<file path="src/rtl/alu_exec_stage_pkg.sv">
// Shared definitions for the execute-stage ALU: opcode codes, default width
// and the skid-buffer state encoding ({skid_valid, main_valid}).
package alu_exec_stage_pkg;

  localparam int XLEN_DEF  = 32;
  localparam int TAG_W_DEF = 5;

  typedef enum logic [2:0] {
    ALU_ADD = 3'b000,
    ALU_SUB = 3'b001,
    ALU_AND = 3'b010,
    ALU_OR  = 3'b011,
    ALU_SLT = 3'b101
  } alu_op_e;

  typedef enum logic [1:0] {
    ST_EMPTY = 2'b00,
    ST_ONE   = 2'b01,
    ST_FULL  = 2'b11
  } stage_state_e;

endpackage

</file>
<file path="src/rtl/alu_exec_stage_alu_core.sv">
// Combinational ALU: result, zero and, with ALU_FLAGS_EN defined,
// carry/overflow/negative flags.
module alu_core
  import alu_exec_stage_pkg::*;
#(
  parameter int XLEN = XLEN_DEF
) (
  input  logic [XLEN-1:0] src_a,
  input  logic [XLEN-1:0] src_b,
  input  logic [2:0]      alu_control,
  output logic [XLEN-1:0] result,
  output logic            zero
`ifdef ALU_FLAGS_EN
  ,output logic           carry
  ,output logic           overflow
  ,output logic           negative
`endif
);

  // NOTE: every output gets a default first so no path through the case
  // leaves it unassigned and infers a latch.
  always_comb begin
    result = '0;
    case (alu_control)
      ALU_ADD: result = src_a + src_b;
      ALU_SUB: result = src_a - src_b;
      ALU_AND: result = src_a & src_b;
      ALU_OR:  result = src_a | src_b;
      ALU_SLT: result = {{(XLEN-1){1'b0}}, ($signed(src_a) < $signed(src_b))};
      default: result = '0;
    endcase
  end

  assign zero = (result == '0);

`ifdef ALU_FLAGS_EN
  logic [XLEN:0] sum_ext;
  logic          a_msb, b_msb, r_msb;

  assign sum_ext = {1'b0, src_a} + {1'b0, src_b};
  assign a_msb   = src_a[XLEN-1];
  assign b_msb   = src_b[XLEN-1];
  assign r_msb   = result[XLEN-1];

  always_comb begin
    carry    = 1'b0;
    overflow = 1'b0;
    case (alu_control)
      ALU_ADD: begin
        carry    = sum_ext[XLEN];
        overflow = (a_msb == b_msb) && (r_msb != a_msb);
      end
      ALU_SUB: begin
        // Carry on subtract means "no borrow".
        carry    = (src_a >= src_b);
        overflow = (a_msb != b_msb) && (r_msb != a_msb);
      end
      default: ;
    endcase
  end

  assign negative = r_msb;
`endif

endmodule

</file>
<file path="src/rtl/alu_exec_stage.sv">
// Execute stage: ALU followed by a 2-entry skid buffer with valid/ready on
// both sides. Optional flag outputs are enabled by defining ALU_FLAGS_EN.
module alu_exec_stage
  import alu_exec_stage_pkg::*;
#(
  parameter int XLEN  = XLEN_DEF,
  parameter int TAG_W = TAG_W_DEF
) (
  input  logic             clk,
  input  logic             rst_n,
  input  logic             flush,
  input  logic             in_valid,
  output logic             in_ready,
  input  logic [XLEN-1:0]  src_a,
  input  logic [XLEN-1:0]  src_b,
  input  logic [2:0]       alu_control,
  input  logic [TAG_W-1:0] in_tag,
  output logic             out_valid,
  input  logic             out_ready,
  output logic [XLEN-1:0]  result,
  output logic             zero,
  output logic [TAG_W-1:0] out_tag
`ifdef ALU_FLAGS_EN
  ,output logic            carry
  ,output logic            overflow
  ,output logic            negative
`endif
);

  stage_state_e state_q, state_d;
  logic         in_ready_q;
  logic         in_xfer, out_xfer;
  logic         load_main, load_skid, move_skid;

  logic [XLEN-1:0]  core_result, main_result_q, skid_result_q;
  logic             core_zero, main_zero_q, skid_zero_q;
  logic [TAG_W-1:0] main_tag_q, skid_tag_q;

`ifdef ALU_FLAGS_EN
  logic [2:0] core_flags, main_flags_q, skid_flags_q;
`endif

  alu_core #(.XLEN(XLEN)) u_alu_core (
    .src_a       (src_a),
    .src_b       (src_b),
    .alu_control (alu_control),
    .result      (core_result),
    .zero        (core_zero)
`ifdef ALU_FLAGS_EN
    ,.carry      (core_flags[2])
    ,.overflow   (core_flags[1])
    ,.negative   (core_flags[0])
`endif
  );

  assign in_ready  = in_ready_q;
  assign out_valid = (state_q != ST_EMPTY);
  assign in_xfer   = in_valid && in_ready_q;
  assign out_xfer  = out_valid && out_ready;

  always_comb begin
    state_d   = state_q;
    load_main = 1'b0;
    load_skid = 1'b0;
    move_skid = 1'b0;
    case (state_q)
      ST_EMPTY: if (in_xfer) begin
        state_d   = ST_ONE;
        load_main = 1'b1;
      end
      ST_ONE: begin
        if (in_xfer && out_xfer) begin
          load_main = 1'b1;
        end else if (in_xfer) begin
          state_d   = ST_FULL;
          load_skid = 1'b1;
        end else if (out_xfer) begin
          state_d   = ST_EMPTY;
        end
      end
      ST_FULL: if (out_xfer) begin
        state_d   = ST_ONE;
        move_skid = 1'b1;
      end
      default: state_d = ST_EMPTY;
    endcase
    // Flush wins over any same-cycle acceptance; the offered input is dropped.
    if (flush) begin
      state_d   = ST_EMPTY;
      load_main = 1'b0;
      load_skid = 1'b0;
      move_skid = 1'b0;
    end
  end

  // NOTE: sequential state uses non-blocking assignments so every register
  // samples pre-edge values regardless of statement order.
  always_ff @(posedge clk) begin
    if (!rst_n) begin
      state_q    <= ST_EMPTY;
      in_ready_q <= 1'b1;
    end else begin
      state_q    <= state_d;
      in_ready_q <= (state_d != ST_FULL);
    end
  end

  always_ff @(posedge clk) begin
    if (!rst_n || flush) begin
      main_result_q <= '0;
      main_zero_q   <= 1'b0;
      main_tag_q    <= '0;
      skid_result_q <= '0;
      skid_zero_q   <= 1'b0;
      skid_tag_q    <= '0;
`ifdef ALU_FLAGS_EN
      main_flags_q  <= '0;
      skid_flags_q  <= '0;
`endif
    end else begin
      if (load_main) begin
        main_result_q <= core_result;
        main_zero_q   <= core_zero;
        main_tag_q    <= in_tag;
`ifdef ALU_FLAGS_EN
        main_flags_q  <= core_flags;
`endif
      end else if (move_skid) begin
        main_result_q <= skid_result_q;
        main_zero_q   <= skid_zero_q;
        main_tag_q    <= skid_tag_q;
`ifdef ALU_FLAGS_EN
        main_flags_q  <= skid_flags_q;
`endif
      end
      if (load_skid) begin
        skid_result_q <= core_result;
        skid_zero_q   <= core_zero;
        skid_tag_q    <= in_tag;
`ifdef ALU_FLAGS_EN
        skid_flags_q  <= core_flags;
`endif
      end
    end
  end

  assign result  = main_result_q;
  assign zero    = main_zero_q;
  assign out_tag = main_tag_q;

`ifdef ALU_FLAGS_EN
  assign carry    = main_flags_q[2];
  assign overflow = main_flags_q[1];
  assign negative = main_flags_q[0];
`endif

endmodule

</file>
<file path="config.mk">
export PLATFORM = asap7
export DESIGN_NAME = alu_exec_stage
export DESIGN_NICKNAME = d
export VERILOG_FILES = /design/src/rtl/alu_exec_stage_pkg.sv /design/src/rtl/alu_exec_stage_alu_core.sv /design/src/rtl/alu_exec_stage.sv
export SDC_FILE = /design/constraint.sdc
export NUM_CORES = 1
export LEC_CHECK = 0
export ABC_AREA = 0
export BUFFER_PORTS_ARGS = -buffer_cell BUFx4_ASAP7_75t_R
export CORE_MARGIN = 1.2
export CORE_UTILIZATION = 35
export CORNER = TC
export DETAILED_ROUTE_END_ITERATION = 12
export HOLD_SLACK_MARGIN = 10.0
export SLEW_MARGIN = 5
export SYNTH_ARGS = -nofsm -noshare
export SYNTH_HDL_FRONTEND = slang
export SYNTH_SLANG_ARGS = --single-unit
</file>
<file path="constraint.sdc">
# times in ps, capacitances in fF
create_clock -name clk -period 1400 [get_ports clk]
set_clock_uncertainty 20 [all_clocks]
set_input_delay 210 -clock clk [delete_from_list [all_inputs] [get_ports clk]]
set_output_delay 210 -clock clk [all_outputs]
set_load 10 [all_outputs]
</file>
==> results by group, run 1 <==
Drt
  • M3 wire length: 1830 µm
  • Iteration-0 DRC Markers: 297
  • Routed Antenna Nets: 0
  • Vias/cell: 8.26
  • Wire length on M4: 348 µm
  • Routed M2 length: 1610 µm
  • WL/cell: 2.71 µm
  • Router iterations before antenna repair: 4
  • Drc violations: 0
  • Detailed Route WL: 3880 µm
  • Vias: 11829

Final layout
  • Most frequent cells in the layout: AND2x2, AO21x1, BUFx4
  • Layout area overhead: 8.98%
  • Share of layout cells above drive strength 1: 44.5%
  • Register Area: 23.0 µm²
  • Multi-input logic area: 105 µm²
  • Diode count: 0
  • Nets: 1360
  • Commonest non-fill, non-tap cell in the layout: AND2x2
  • Filler cell count: 1999

Critical path
  • CP delay by family, top: simple AND/OR/NAND/NOR gates
  • Worst R2R Path Depth: 6
  • Slowest CP cell: OR5x1
  • Arrival time at the worst endpoint: 911 ps
  • Sequence of cells on the critical path: BUFx4 > INVx1 > OA21x2 > AO222x2 > OA211x2 > NOR3x1 > OR3x1 > AO221x1 > AND3x1 > NOR2x1 > MAJx2 > FAx1 > INVx1 > AND4x1 > AO21x1 > OR5x1 > OR4x1 > OR4x1 > OR5x1 > OR5x1 > OR5x1 > OAI22x1
  • Reg-to-reg slack, setup: 936 ps
  • CP Buf/Inv Count: 3
  • Critical R2R Capture: result[18]
  • WS Path Type: in2reg
  • Top cell by count, worst path: OR5x1
  • Critical path's largest stage delay: 54 ps
  • Reg2Reg Launch Point: state_q[0]
  • CP required: 1426 ps
  • Crit Path Max Fanout: 13
  • Critical path launch point type: input pin
  • CP endpoint kind: register

Clock network
  • Setup Fix Bufs, Post-CTS: 0
  • CTS tree: done
  • CTS Buffer Depth: 2
  • CTS H-tree lvls: 3
  • Clock Latency Late Sink: 64 ps
  • Reg clk slew, reported paths: 24 ps
  • Post-cts resize count: 0
  • Clock sink count: 79
  • Hold buffer count at cts: 0
  • Root Driver: BUFx4
  • Clock buffer count from CTS: 9

Hold path
  • Hold depth: 2
  • Hold Crit Class: reg2reg
  • Worst Hold End: skid_zero_q
  • HP Start: skid_zero_q

Global route
  • GR Overflow Total: 0
  • Global-route wire length before repair: 5770 µm
  • Pin count of the biggest net entering global routing: 71
  • Number of global-route vias before repair: 10229
  • GRT Util Overall: 8.96%

Synth
  • Unique masters post-synth: 42
  • Cell taking the most area after synthesis: DFFHQNx1
  • Post-synthesis sequential area ratio: 16.5%
  • Post-synth ARST share: 0%
  • Mapped Nets: 1310
  • Mapped Avg Cell Area: 0.114 µm²
  • Top FF cell, synth: DFFHQNx1
  • Cells after Synth: 1231
  • Synth area leaders: DFFHQNx1, AND2x2, AO21x1
  • Top-area cell type share of the netlist area: 16.5%
  • Cell area after synthesis: 140 µm²
  • #FFs+latches synth: 79
  • Yosys warning count: 1

Pwr
  • Peak VDD IR: 608 µV
  • PwrDens: 1500 mW/mm²
  • Leak Pwr: 133 nW
  • Total power draw: 0.000228 W

Timing
  • RSZ-0062 raised after global routing: false
  • Max Transition Viols Final: 0
  • Final WS setup: 515 ps
  • Setup Viol. Count Final: 0
  • Minimum clock period after layout: 885 ps
  • Least-Margin Pin Slew: 223 ps
  • Fin Hold WS: 43.1 ps
  • Crit share post-route: 63.2%
  • Final Hold Vio Count: 0
  • Maximum clock rate: 1130 MHz
  • Total negative slack: 0 ps
  • Worst slew margin: 30.4%

Place
  • Hpwl dp: 3040 µm
  • Port bufs: 116
  • Post-Place Setup Slack: 457 ps
  • GPL Wtd Cong: 0.590

Die
  • Num ports: 117
  • Die width: 22.4 µm
  • Row Count: 73
  • Core box area: 393 µm²
  • Die Ht: 22.4 µm
  • DIE AREA: 501 µm²
  • Initial Utilization: 35.6%

Outcome
  • Status: finished clean

Job
  • # Max-Cap Violations: 0
-- per-stage QoR --
stage                     cells  utilization, %  area, µm²
after floorplan            1231               -        140
after global placement     1416            38.2        150
after detailed placement   1416            38.2        150
after CTS                  1432            38.8        152
after global routing       1432            38.8        152
final                      1432            38.8        152
-- worst reg2reg max path, stage delays in order (launching register included) --
cell	delay [ps]
DFFHQNx1	76
NOR2x1	56
OR3x1	103
NAND2x1	128
OAI22x1	30
AO21x1	27
AND2x2	19
-- kinds of logic after synthesis --
kind of cell	synth area share (%)
AOI/OAI and AO/OA	36.8
xor gates and xnor gates	7.23
adders and majority gates	5.83
buffers and inverters	8.14
DFF	16.5
and+or+nand+nor	25.5
-- area by class of cell --
cell class	count	area share (%)
multi-input cells	948	69.2
flip-flops and latches	79	15.1
repair buffers	120	8.00
inverters	123	3.53
well taps	146	2.80
clock buffers	13	1.24
clock inverters	3	0.144
-- state kept, by name (all words and copies together), names as in the netlist --
signal and cells:
zero 1, state_q 2, skid_zero_q 1, result 32, in_ready 1, out_tag 5, skid_tag_q 5, skid_result_q 32
-- per-layer routing --
| metal | up-vias | track usage [%] |
|---|---|---|
| M1 | 4518 | - |
| M2 | 6512 | 22.3 |
| M3 | 717 | 17.6 |
| M4 | 80 | 1.85 |
| M5 | 2 | 1.68 |
| M6 | 0 | 0 |
| M7 | - | 0 |
-- cells in the mapped netlist, drive strengths merged (9+ instances only) --
cell,instances
AND4,14
OR2,24
AOI21,20
XOR2,35
AO221,26
OAI22,20
BUF,81
OAI21,23
AO32,26
AND3,56
AO21,135
AO22,9
AO31,11
OA211,77
NAND2,78
DFFHQN,79
XNOR2,28
AOI211,11
INV,123
OR3,16
MAJ,59
NOR3,9
OR4,16
AND2,139
NOR2,34
OA21,45
AOI221,9
-- how the worst max path moves through the flow --
stage	endpoint	slack, ps	cells past startpoint	start
floorplan	zero	490	22	src_a[2]
global placement	skid_zero_q	463	22	src_a[2]
detailed placement	zero	457	22	src_a[2]
CTS	zero	519	22	src_a[2]
global route	zero	501	22	src_a[2]
finish	zero	515	22	src_a[2]
-- power by group --
group          switching [W]  internal (W)
sequential       0.000000600     0.0000677
combinational      0.0000597     0.0000490
clock              0.0000239     0.0000268
total              0.0000842      0.000143
(Power assumes the default switching activity.)
==> inputs of run 2 (changes only) <==
- clock period: 1400 -> 870 ps (I/O delays scaled with it)
==> run 2 against run 1 <==
  * Sequential power rose by 61%
  * Critical endpoint unchanged
  * Combinational power rose by 61%
  * Utilization barely moved
  * Flip-flop and latch count did not move
  * Cell count rose by 0.49%
  * Critical path depth did not move
  * First-iteration DRC count rose by 1.3%
  * Count of clock-buffer cells in the layout rose by 1
  * Sequential share of layout area barely moved
==> results by group, run 2 (synthesized netlist as in run 1, its figures left out) <==
Die
  • Core box area: 393 µm² (unchanged)
  • Num ports: 117 (unchanged)
  • DIE AREA: 501 µm² (unchanged)
  • Initial Utilization: 35.6% (unchanged)
  • Die width: 22.4 µm (unchanged)
  • Row Count: 73 (unchanged)
  • Die Ht: 22.4 µm (unchanged)

Outcome
  • Status: finished clean (unchanged)

Final layout
  • Nets: 1367 (was 1360)
  • Final cell count without fillers: 1439 (was 1432)
  • Commonest non-fill, non-tap cell in the layout: AND2x2 (unchanged)
  • Most frequent cells in the layout: AND2x2, AO21x1, BUFx4 (unchanged)
  • Share of layout cells above drive strength 1: 44.8% (was 44.5%)
  • Layout area overhead: 9.06% (was 8.98%)
  • Filler cell count: 2025 (was 1999)
  • Post-route cell area: 152 µm² (about the same)
  • Diode count: 0 (unchanged)

Clock network
  • Hold buffer count at cts: 0 (unchanged)
  • Setup Fix Bufs, Post-CTS: 0 (unchanged)
  • CTS tree: done (unchanged)
  • Reg clk slew, reported paths: 24 ps (about the same)
  • Root Driver: BUFx4 (unchanged)
  • CTS H-tree lvls: 3 (unchanged)
  • Clock sink count: 79 (unchanged)
  • Clock Latency Late Sink: 63 ps (was 64 ps)
  • CTS Buffer Depth: 2 (unchanged)
  • Post-cts resize count: 0 (unchanged)
  • Clock buffer count from CTS: 9 (unchanged)

Timing
  • Minimum clock period after layout: 790 ps
  • Total negative slack: 0 ps (unchanged)
  • Final Hold Vio Count: 0 (unchanged)
  • Final WS setup: 79.8 ps (was 515 ps)
  • Setup Viol. Count Final: 0 (unchanged)
  • RSZ-0062 raised after global routing: false (unchanged)
  • Max Transition Viols Final: 0 (unchanged)
  • Fin Hold WS: 42.8 ps (was 43.1 ps)
  • Worst slew margin: 35.1% (was 30.4%)
  • Crit share post-route: 90.8%
  • Maximum clock rate: 1270 MHz
  • Least-Margin Pin Slew: 208 ps (was 223 ps)

Critical path
  • Worst R2R Path Depth: 6 (unchanged)
  • Slowest CP cell: OR5x1 (unchanged)
  • CP Buf/Inv Count: 3 (unchanged)
  • WS Path Type: in2reg (unchanged)
  • CP required: 896 ps (was 1426 ps)
  • Critical path launch point type: input pin (unchanged)
  • Reg2Reg Launch Point: state_q[0] (unchanged)
  • Arrival time at the worst endpoint: 816 ps (was 911 ps)
  • Sequence of cells on the critical path: BUFx4 > INVx1 > OA21x2 > AO222x2 > OA211x2 > NOR3x1 > OR3x1 > AO221x1 > AND3x1 > NOR2x1 > MAJx2 > FAx1 > INVx1 > AND4x1 > AO21x1 > OR5x1 > OR4x1 > OR4x1 > OR5x1 > OR5x1 > OR5x1 > OAI22x1 (unchanged)
  • Crit Path Max Fanout: 13 (unchanged)
  • Critical path's largest stage delay: 55 ps (was 54 ps)
  • Reg-to-reg slack, setup: 404 ps (was 936 ps)
  • Top cell by count, worst path: OR5x1 (unchanged)
  • CP endpoint kind: register (unchanged)
  • CP delay by family, top: simple AND/OR/NAND/NOR gates (unchanged)
  • Critical R2R Capture: result[20] (was result[18])

Global route
  • Number of global-route vias before repair: 10238 (was 10229)
  • Pin count of the biggest net entering global routing: 71 (unchanged)
  • GR Overflow Total: 0 (unchanged)
  • Most Used Layer, Global Route: M2 (unchanged)
  • Global-route wire length before repair: 5810 µm (was 5770 µm)
  • M2 usage: 22.6% (was 22.3%)
  • GRT Util Overall: 8.98% (was 8.96%)
  • Grt M4 use: 1.67% (was 1.85%)
  • M3 Use GR: 17.4% (was 17.6%)

Pwr
  • Clock power frac: 18.7% (was 22.3%)
  • Switch Pwr: 0.000134 W (was 0.0000842 W)
  • Cell Int Power: 0.000218 W (was 0.000143 W)
  • Seq pwr share: 31.3% (was 30.0%)
  • Peak VDD IR: 789 µV (was 608 µV)
  • Leak Pwr: 133 nW (about the same)
  • PwrDens: 2310 mW/mm² (was 1500 mW/mm²)
  • Sw Share: 38.1% (was 37.0%)
  • Combinational Power Share: 50.0% (was 47.7%)

Drt
  • Drc violations: 0 (unchanged)
  • Router iterations before antenna repair: 4 (unchanged)
  • Detailed Route WL: 3880 µm (about the same)
  • WL/cell: 2.70 µm (was 2.71 µm)
  • Vias: 11907 (was 11829)
  • Iteration-0 DRC Markers: 301 (was 297)
  • Vias/cell: 8.27 (was 8.26)
  • Routed Antenna Nets: 0 (unchanged)

Hold path
  • HP Start: skid_zero_q (unchanged)
  • Hold Crit Class: reg2reg (unchanged)
  • Hold depth: 2 (unchanged)
  • Worst Hold End: zero (was skid_zero_q)

Place
  • Hpwl dp: 3060 µm (was 3040 µm)
  • GPL Wtd Cong: 0.599 (was 0.590)
  • Post-Place Cell Area: 151 µm² (was 150 µm²)
  • Placed instance count: 1423 (was 1416)
  • Post-Place Setup Slack: 22.0 ps (was 457 ps)
  • Port bufs: 116 (unchanged)

Job
  • # Max-Cap Violations: 0 (unchanged)
[run 2: cell count changes in the layout (fill, tap and decap cells not counted), sizes merged]
cell	before	now
INV	126	125
BUF	133	141
[run 2: metrics by stage]
stage	util, %	power, W
after detailed placement	38.4	0.000289
after global placement	38.4	0.000289
after floorplan	-	0.000257
final	38.8	0.000352
after global routing	38.8	0.000362
after CTS	38.8	0.000351
[run 2: power groups by stage]
stage / clock (W) / sequential [W] / combinational, W
after floorplan: 0 / 0.000114 / 0.000142
after global placement: 0 / 0.000115 / 0.000174
after detailed placement: 0 / 0.000115 / 0.000174
after CTS: 0.0000663 / 0.000110 / 0.000175
after global routing: 0.0000698 / 0.000110 / 0.000182
final: 0.0000659 / 0.000110 / 0.000176
[run 2: worst max-delay path by stage]
stage                        endpoint  startpoint  depth (start not counted)  slack (ps)
final                            zero    src_a[2]                         22          80
after global routing             zero    src_a[2]                         22          64
after CTS                        zero    src_a[2]                         22          84
after detailed placement  skid_zero_q    src_a[2]                         22          22
after global placement    skid_zero_q    src_a[2]                         22          30
after floorplan                  zero    src_a[2]                         22          40
[run 2: cell type report]
type                            count  area, µm²  share of cell area [%]
Multi-Input combinational cell    948        105                    69.1
Sequential cell                    79       23.0                    15.1
Timing Repair Buffer              127       12.8                    8.40
Inverter                          123       5.38                    3.53
Tap cell                          146       4.26                    2.79
Clock buffer                       14       1.41                   0.928
Clock inverter                      2      0.175                   0.115
[run 2: worst min-delay path: cells and delay by family, from the launching register on]
family / cells / cell delay [ps]
compound gates: 2 / 28
flops: 1 / 53
[run 2: per-layer routing]
metal | wire length, µm | vias up | share of wire (%)
M1 | - | 4532 | -
M2 | 1620 | 6551 | 42
M3 | 1820 | 713 | 47
M4 | 324 | 111 | 8.3
M5 | 113 | 0 | 2.9
M6 | 0 | 0 | 0
M7 | 0 | - | 0
==> inputs of run 3 (changes only) <==
- SYNTH_HIERARCHICAL: default -> 1
- SYNTH_MINIMUM_KEEP_SIZE: default -> 0
==> run 3 against run 2 <==
  * Non-clock buffer count up 2
  * Hold slack better by 9.6 ps
  * Die area up 2.6%
  * Synthesized cell count up 3.4%
  * Sequential power about the same
  * Via count up 2.1%
  * Fmax up 5.2%
  * Largest cell class unchanged
  * Largest power group unchanged
  * Highest routed layer unchanged
==> results by group, run 3 <==
Outcome
  • Status: finished clean (unchanged)

Clock network
  • CTS H-tree lvls: 3 (unchanged)
  • Clock buffer count from CTS: 9 (unchanged)
  • CTS Buffer Depth: 2 (unchanged)
  • Hold buffer count at cts: 0 (unchanged)
  • Post-cts resize count: 0 (unchanged)
  • Reg clk slew, reported paths: 23 ps (was 24 ps)
  • Clock sink count: 79 (unchanged)
  • Setup Fix Bufs, Post-CTS: 0 (unchanged)
  • CTS tree: done (unchanged)
  • Root Driver: BUFx4 (unchanged)
  • Clock Latency Late Sink: 63 ps (about the same)

Critical path
  • WS Path Type: in2reg (unchanged)
  • Worst R2R Path Depth: 5 (was 6)
  • Arrival time at the worst endpoint: 781 ps (was 816 ps)
  • Crit Path Max Fanout: 12 (was 13)
  • CP endpoint kind: register (unchanged)
  • CP required: 900 ps (was 896 ps)
  • Critical path launch point type: input pin (unchanged)

Final layout
  • Register Area: 23.0 µm² (unchanged)
  • Commonest non-fill, non-tap cell in the layout: NAND2x1 (was AND2x2)
  • Multi-input logic area: 108 µm² (was 105 µm²)
  • Share of layout cells above drive strength 1: 40.6% (was 44.8%)
  • Layout area overhead: 7.93% (was 9.06%)
  • Final core occ: 38.5% (was 38.8%)
  • Filler cell count: 2125 (was 2025)
  • Most frequent cells in the layout: NAND2x1, INVx1, BUFx4 (was AND2x2, AO21x1, BUFx4)
  • Post-route cell area: 155 µm² (was 152 µm²)
  • Nets: 1402 (was 1367)
  • Diode count: 0 (unchanged)

Place
  • GPL Wtd Cong: 0.609 (was 0.599)
  • Port bufs: 116 (unchanged)
  • Hpwl dp: 3050 µm (was 3060 µm)
  • Post-Place Cell Area: 154 µm² (was 151 µm²)

Drt
  • Drc violations: 0 (unchanged)
  • WL/cell: 2.69 µm (was 2.70 µm)
  • Vias: 12152 (was 11907)
  • Router iterations before antenna repair: 4 (unchanged)
  • Vias/cell: 8.24 (was 8.27)
  • Detailed Route WL: 3960 µm (was 3880 µm)
  • Routed Antenna Nets: 0 (unchanged)
  • Iteration-0 DRC Markers: 370 (was 301)

Die
  • Die Ht: 22.7 µm (was 22.4 µm)
  • Die width: 22.7 µm (was 22.4 µm)
  • DIE AREA: 514 µm² (was 501 µm²)
  • Core box area: 404 µm² (was 393 µm²)
  • Num ports: 117 (unchanged)
  • Row Count: 74 (was 73)
  • Initial Utilization: 35.6% (about the same)

Hold path
  • Hold depth: 2 (unchanged)
  • Hold Crit Class: reg2reg (unchanged)

Global route
  • M3 Use GR: 17.6% (was 17.4%)
  • GRT Util Overall: 8.98% (about the same)
  • GR Overflow Total: 0 (unchanged)
  • M2 usage: 22.8% (was 22.6%)
  • Number of global-route vias before repair: 10509 (was 10238)
  • Grt M4 use: 1.73% (was 1.67%)
  • Global-route wire length before repair: 5940 µm (was 5810 µm)
  • Pin count of the biggest net entering global routing: 45 (was 71)
  • Most Used Layer, Global Route: M2 (unchanged)

Synth
  • Synth area leaders: DFFHQNx1, NAND2x1, AND2x2 (was DFFHQNx1, AND2x2, AO21x1)
  • Cells after Synth: 1273 (was 1231)
  • Cell taking the most area after synthesis: DFFHQNx1 (unchanged)
  • Mapped Avg Cell Area: 0.113 µm² (was 0.114 µm²)
  • Post-synthesis sequential area ratio: 16.0% (was 16.5%)
  • Top cells by count, synth: NAND2x1, INVx1, AND2x2, AND3x1, DFFHQNx1 (was AND2x2, AO21x1, INVx1, BUFx2, DFFHQNx1)
  • Most common cell in the synthesized netlist: NAND2x1 (was AND2x2)
  • Post-synthesis xor/xnor area fraction: 8.39% (was 7.23%)
  • Post-synthesis adder-cell area fraction: 6.18% (was 5.83%)
  • Post-synth ARST share: 0% (unchanged)
  • Yosys warning count: 33 (was 1)
  • Top FF cell, synth: DFFHQNx1 (unchanged)
  • Mapped Nets: 1353 (was 1310)
  • Compound-Gate Fraction of Synth Area: 28.7% (was 36.8%)
  • Largest family of logic cells by synthesized area: simple AND/OR/NAND/NOR gates (was compound AO/OA/AOI/OAI gates)
  • #FFs+latches synth: 79 (unchanged)
  • Top-area cell type share of the netlist area: 16.0% (was 16.5%)
  • Cell area after synthesis: 144 µm² (was 140 µm²)
  • Unique masters post-synth: 47 (was 42)
  • Simple-Gate Fraction of Synth Area: 31.8% (was 25.5%)

Timing
  • Fin Hold WS: 52.4 ps (was 42.8 ps)
  • Minimum clock period after layout: 751 ps (was 790 ps)
  • Setup Viol. Count Final: 0 (unchanged)
  • Crit share post-route: 86.3% (was 90.8%)
  • Max Transition Viols Final: 0 (unchanged)
  • Maximum clock rate: 1330 MHz (was 1270 MHz)
  • RSZ-0062 raised after global routing: false (unchanged)
  • Final Hold Vio Count: 0 (unchanged)
  • Total negative slack: 0 ps (unchanged)
  • Least-Margin Pin Slew: 263 ps (was 208 ps)
  • Worst slew margin: 17.8% (was 35.1%)

Pwr
  • Total power draw: 0.000354 W (was 0.000352 W)
  • Combinational Power Share: 50.5% (was 50.0%)
  • Sw Share: 37.6% (was 38.1%)
  • Peak VDD IR: 815 µV (was 789 µV)
  • PwrDens: 2280 mW/mm² (was 2310 mW/mm²)
  • Clock power frac: 18.4% (was 18.7%)
  • Leak Pwr: 133 nW (about the same)
  • Switch Pwr: 0.000133 W (was 0.000134 W)
  • Cell Int Power: 0.000221 W (was 0.000218 W)
  • Seq pwr share: 31.1% (was 31.3%)

Job
  • # Max-Cap Violations: 0 (unchanged)
==> run 3: cell types whose count changed after synthesis, moves of 14 or more <==
| cell | delta |
|---|---|
| NAND2x1 | +86 |
| AO21x1 | -61 |
| AND2x2 | -41 |
| AND3x1 | +28 |
| AO32x1 | +24 |
| XNOR2x2 | +19 |
| OA211x2 | -16 |
| OAI22x1 | -15 |
| BUFx3 | +14 |
==> run 3: final cells by class <==
class | count | share of cell area [%]
Clock buffer | 15 | 0.987
Inverter | 125 | 3.52
Multi-Input combinational cell | 978 | 69.5
Sequential cell | 79 | 14.8
Tap cell | 148 | 2.78
Timing Repair Buffer | 129 | 8.36
==> run 3: final timing paths <==
check	start	to	slack [ps]
worst max-delay path	src_b[2]	zero	119
worst min-delay path	result[3]	result[3]	52
worst min register to register	result[3]	result[3]	52
worst max register to register	state_q[1]	result[11]	483
==> run 3: power groups by stage <==
stage	combinational, W	sequential, W	clock [W]
6_report	0.000179	0.000110	0.0000653
5_1_grt	0.000186	0.000110	0.0000688
4_1_cts	0.000178	0.000110	0.0000652
3_5_place_dp	0.000177	0.000115	0
3_3_place_gp	0.000177	0.000115	0
2_1_floorplan	0.000146	0.000115	0
==> run 3: cell families after synthesis <==
| kind of cell | count (synthesis) |
|---|---|
| buf+inv | 216 |
| compound gates | 337 |
| xor+xnor | 75 |
| fa+ha+maj | 66 |
| simple gates | 500 |
| flops | 79 |
==> run 3: per-layer routing <==
layer | routed length [µm] | part of all wire (%)
M7 | 0 | 0
M2 | 1650 | 42
M3 | 1870 | 47
M6 | 0 | 0
M4 | 364 | 9.2
M5 | 76 | 1.9
==> run 3: metrics by stage <==
step                instances  setup WS, ps
detailed placement       1459          49.7
finish                   1474           119
global placement         1459          53.6
CTS                      1474           120
global route             1474           101
floorplan                1273          73.3
==> run 3: critical path: stages <==
cell      delay, ps
BUFx4            29
XNOR2x1          29
OA211x2          29
AO21x1           26
AO21x1           28
AO221x1          34
AO21x1           31
OA21x2           28
OR2x2            19
MAJx2            23
MAJx2            25
FAx1             17
AO32x1           40
AOI211x1         17
AND4x1           32
AND5x1           44
AND5x2           41
AND5x1           42
AND5x1           43
AND2x4           20
AND3x1           22
AO32x1           25
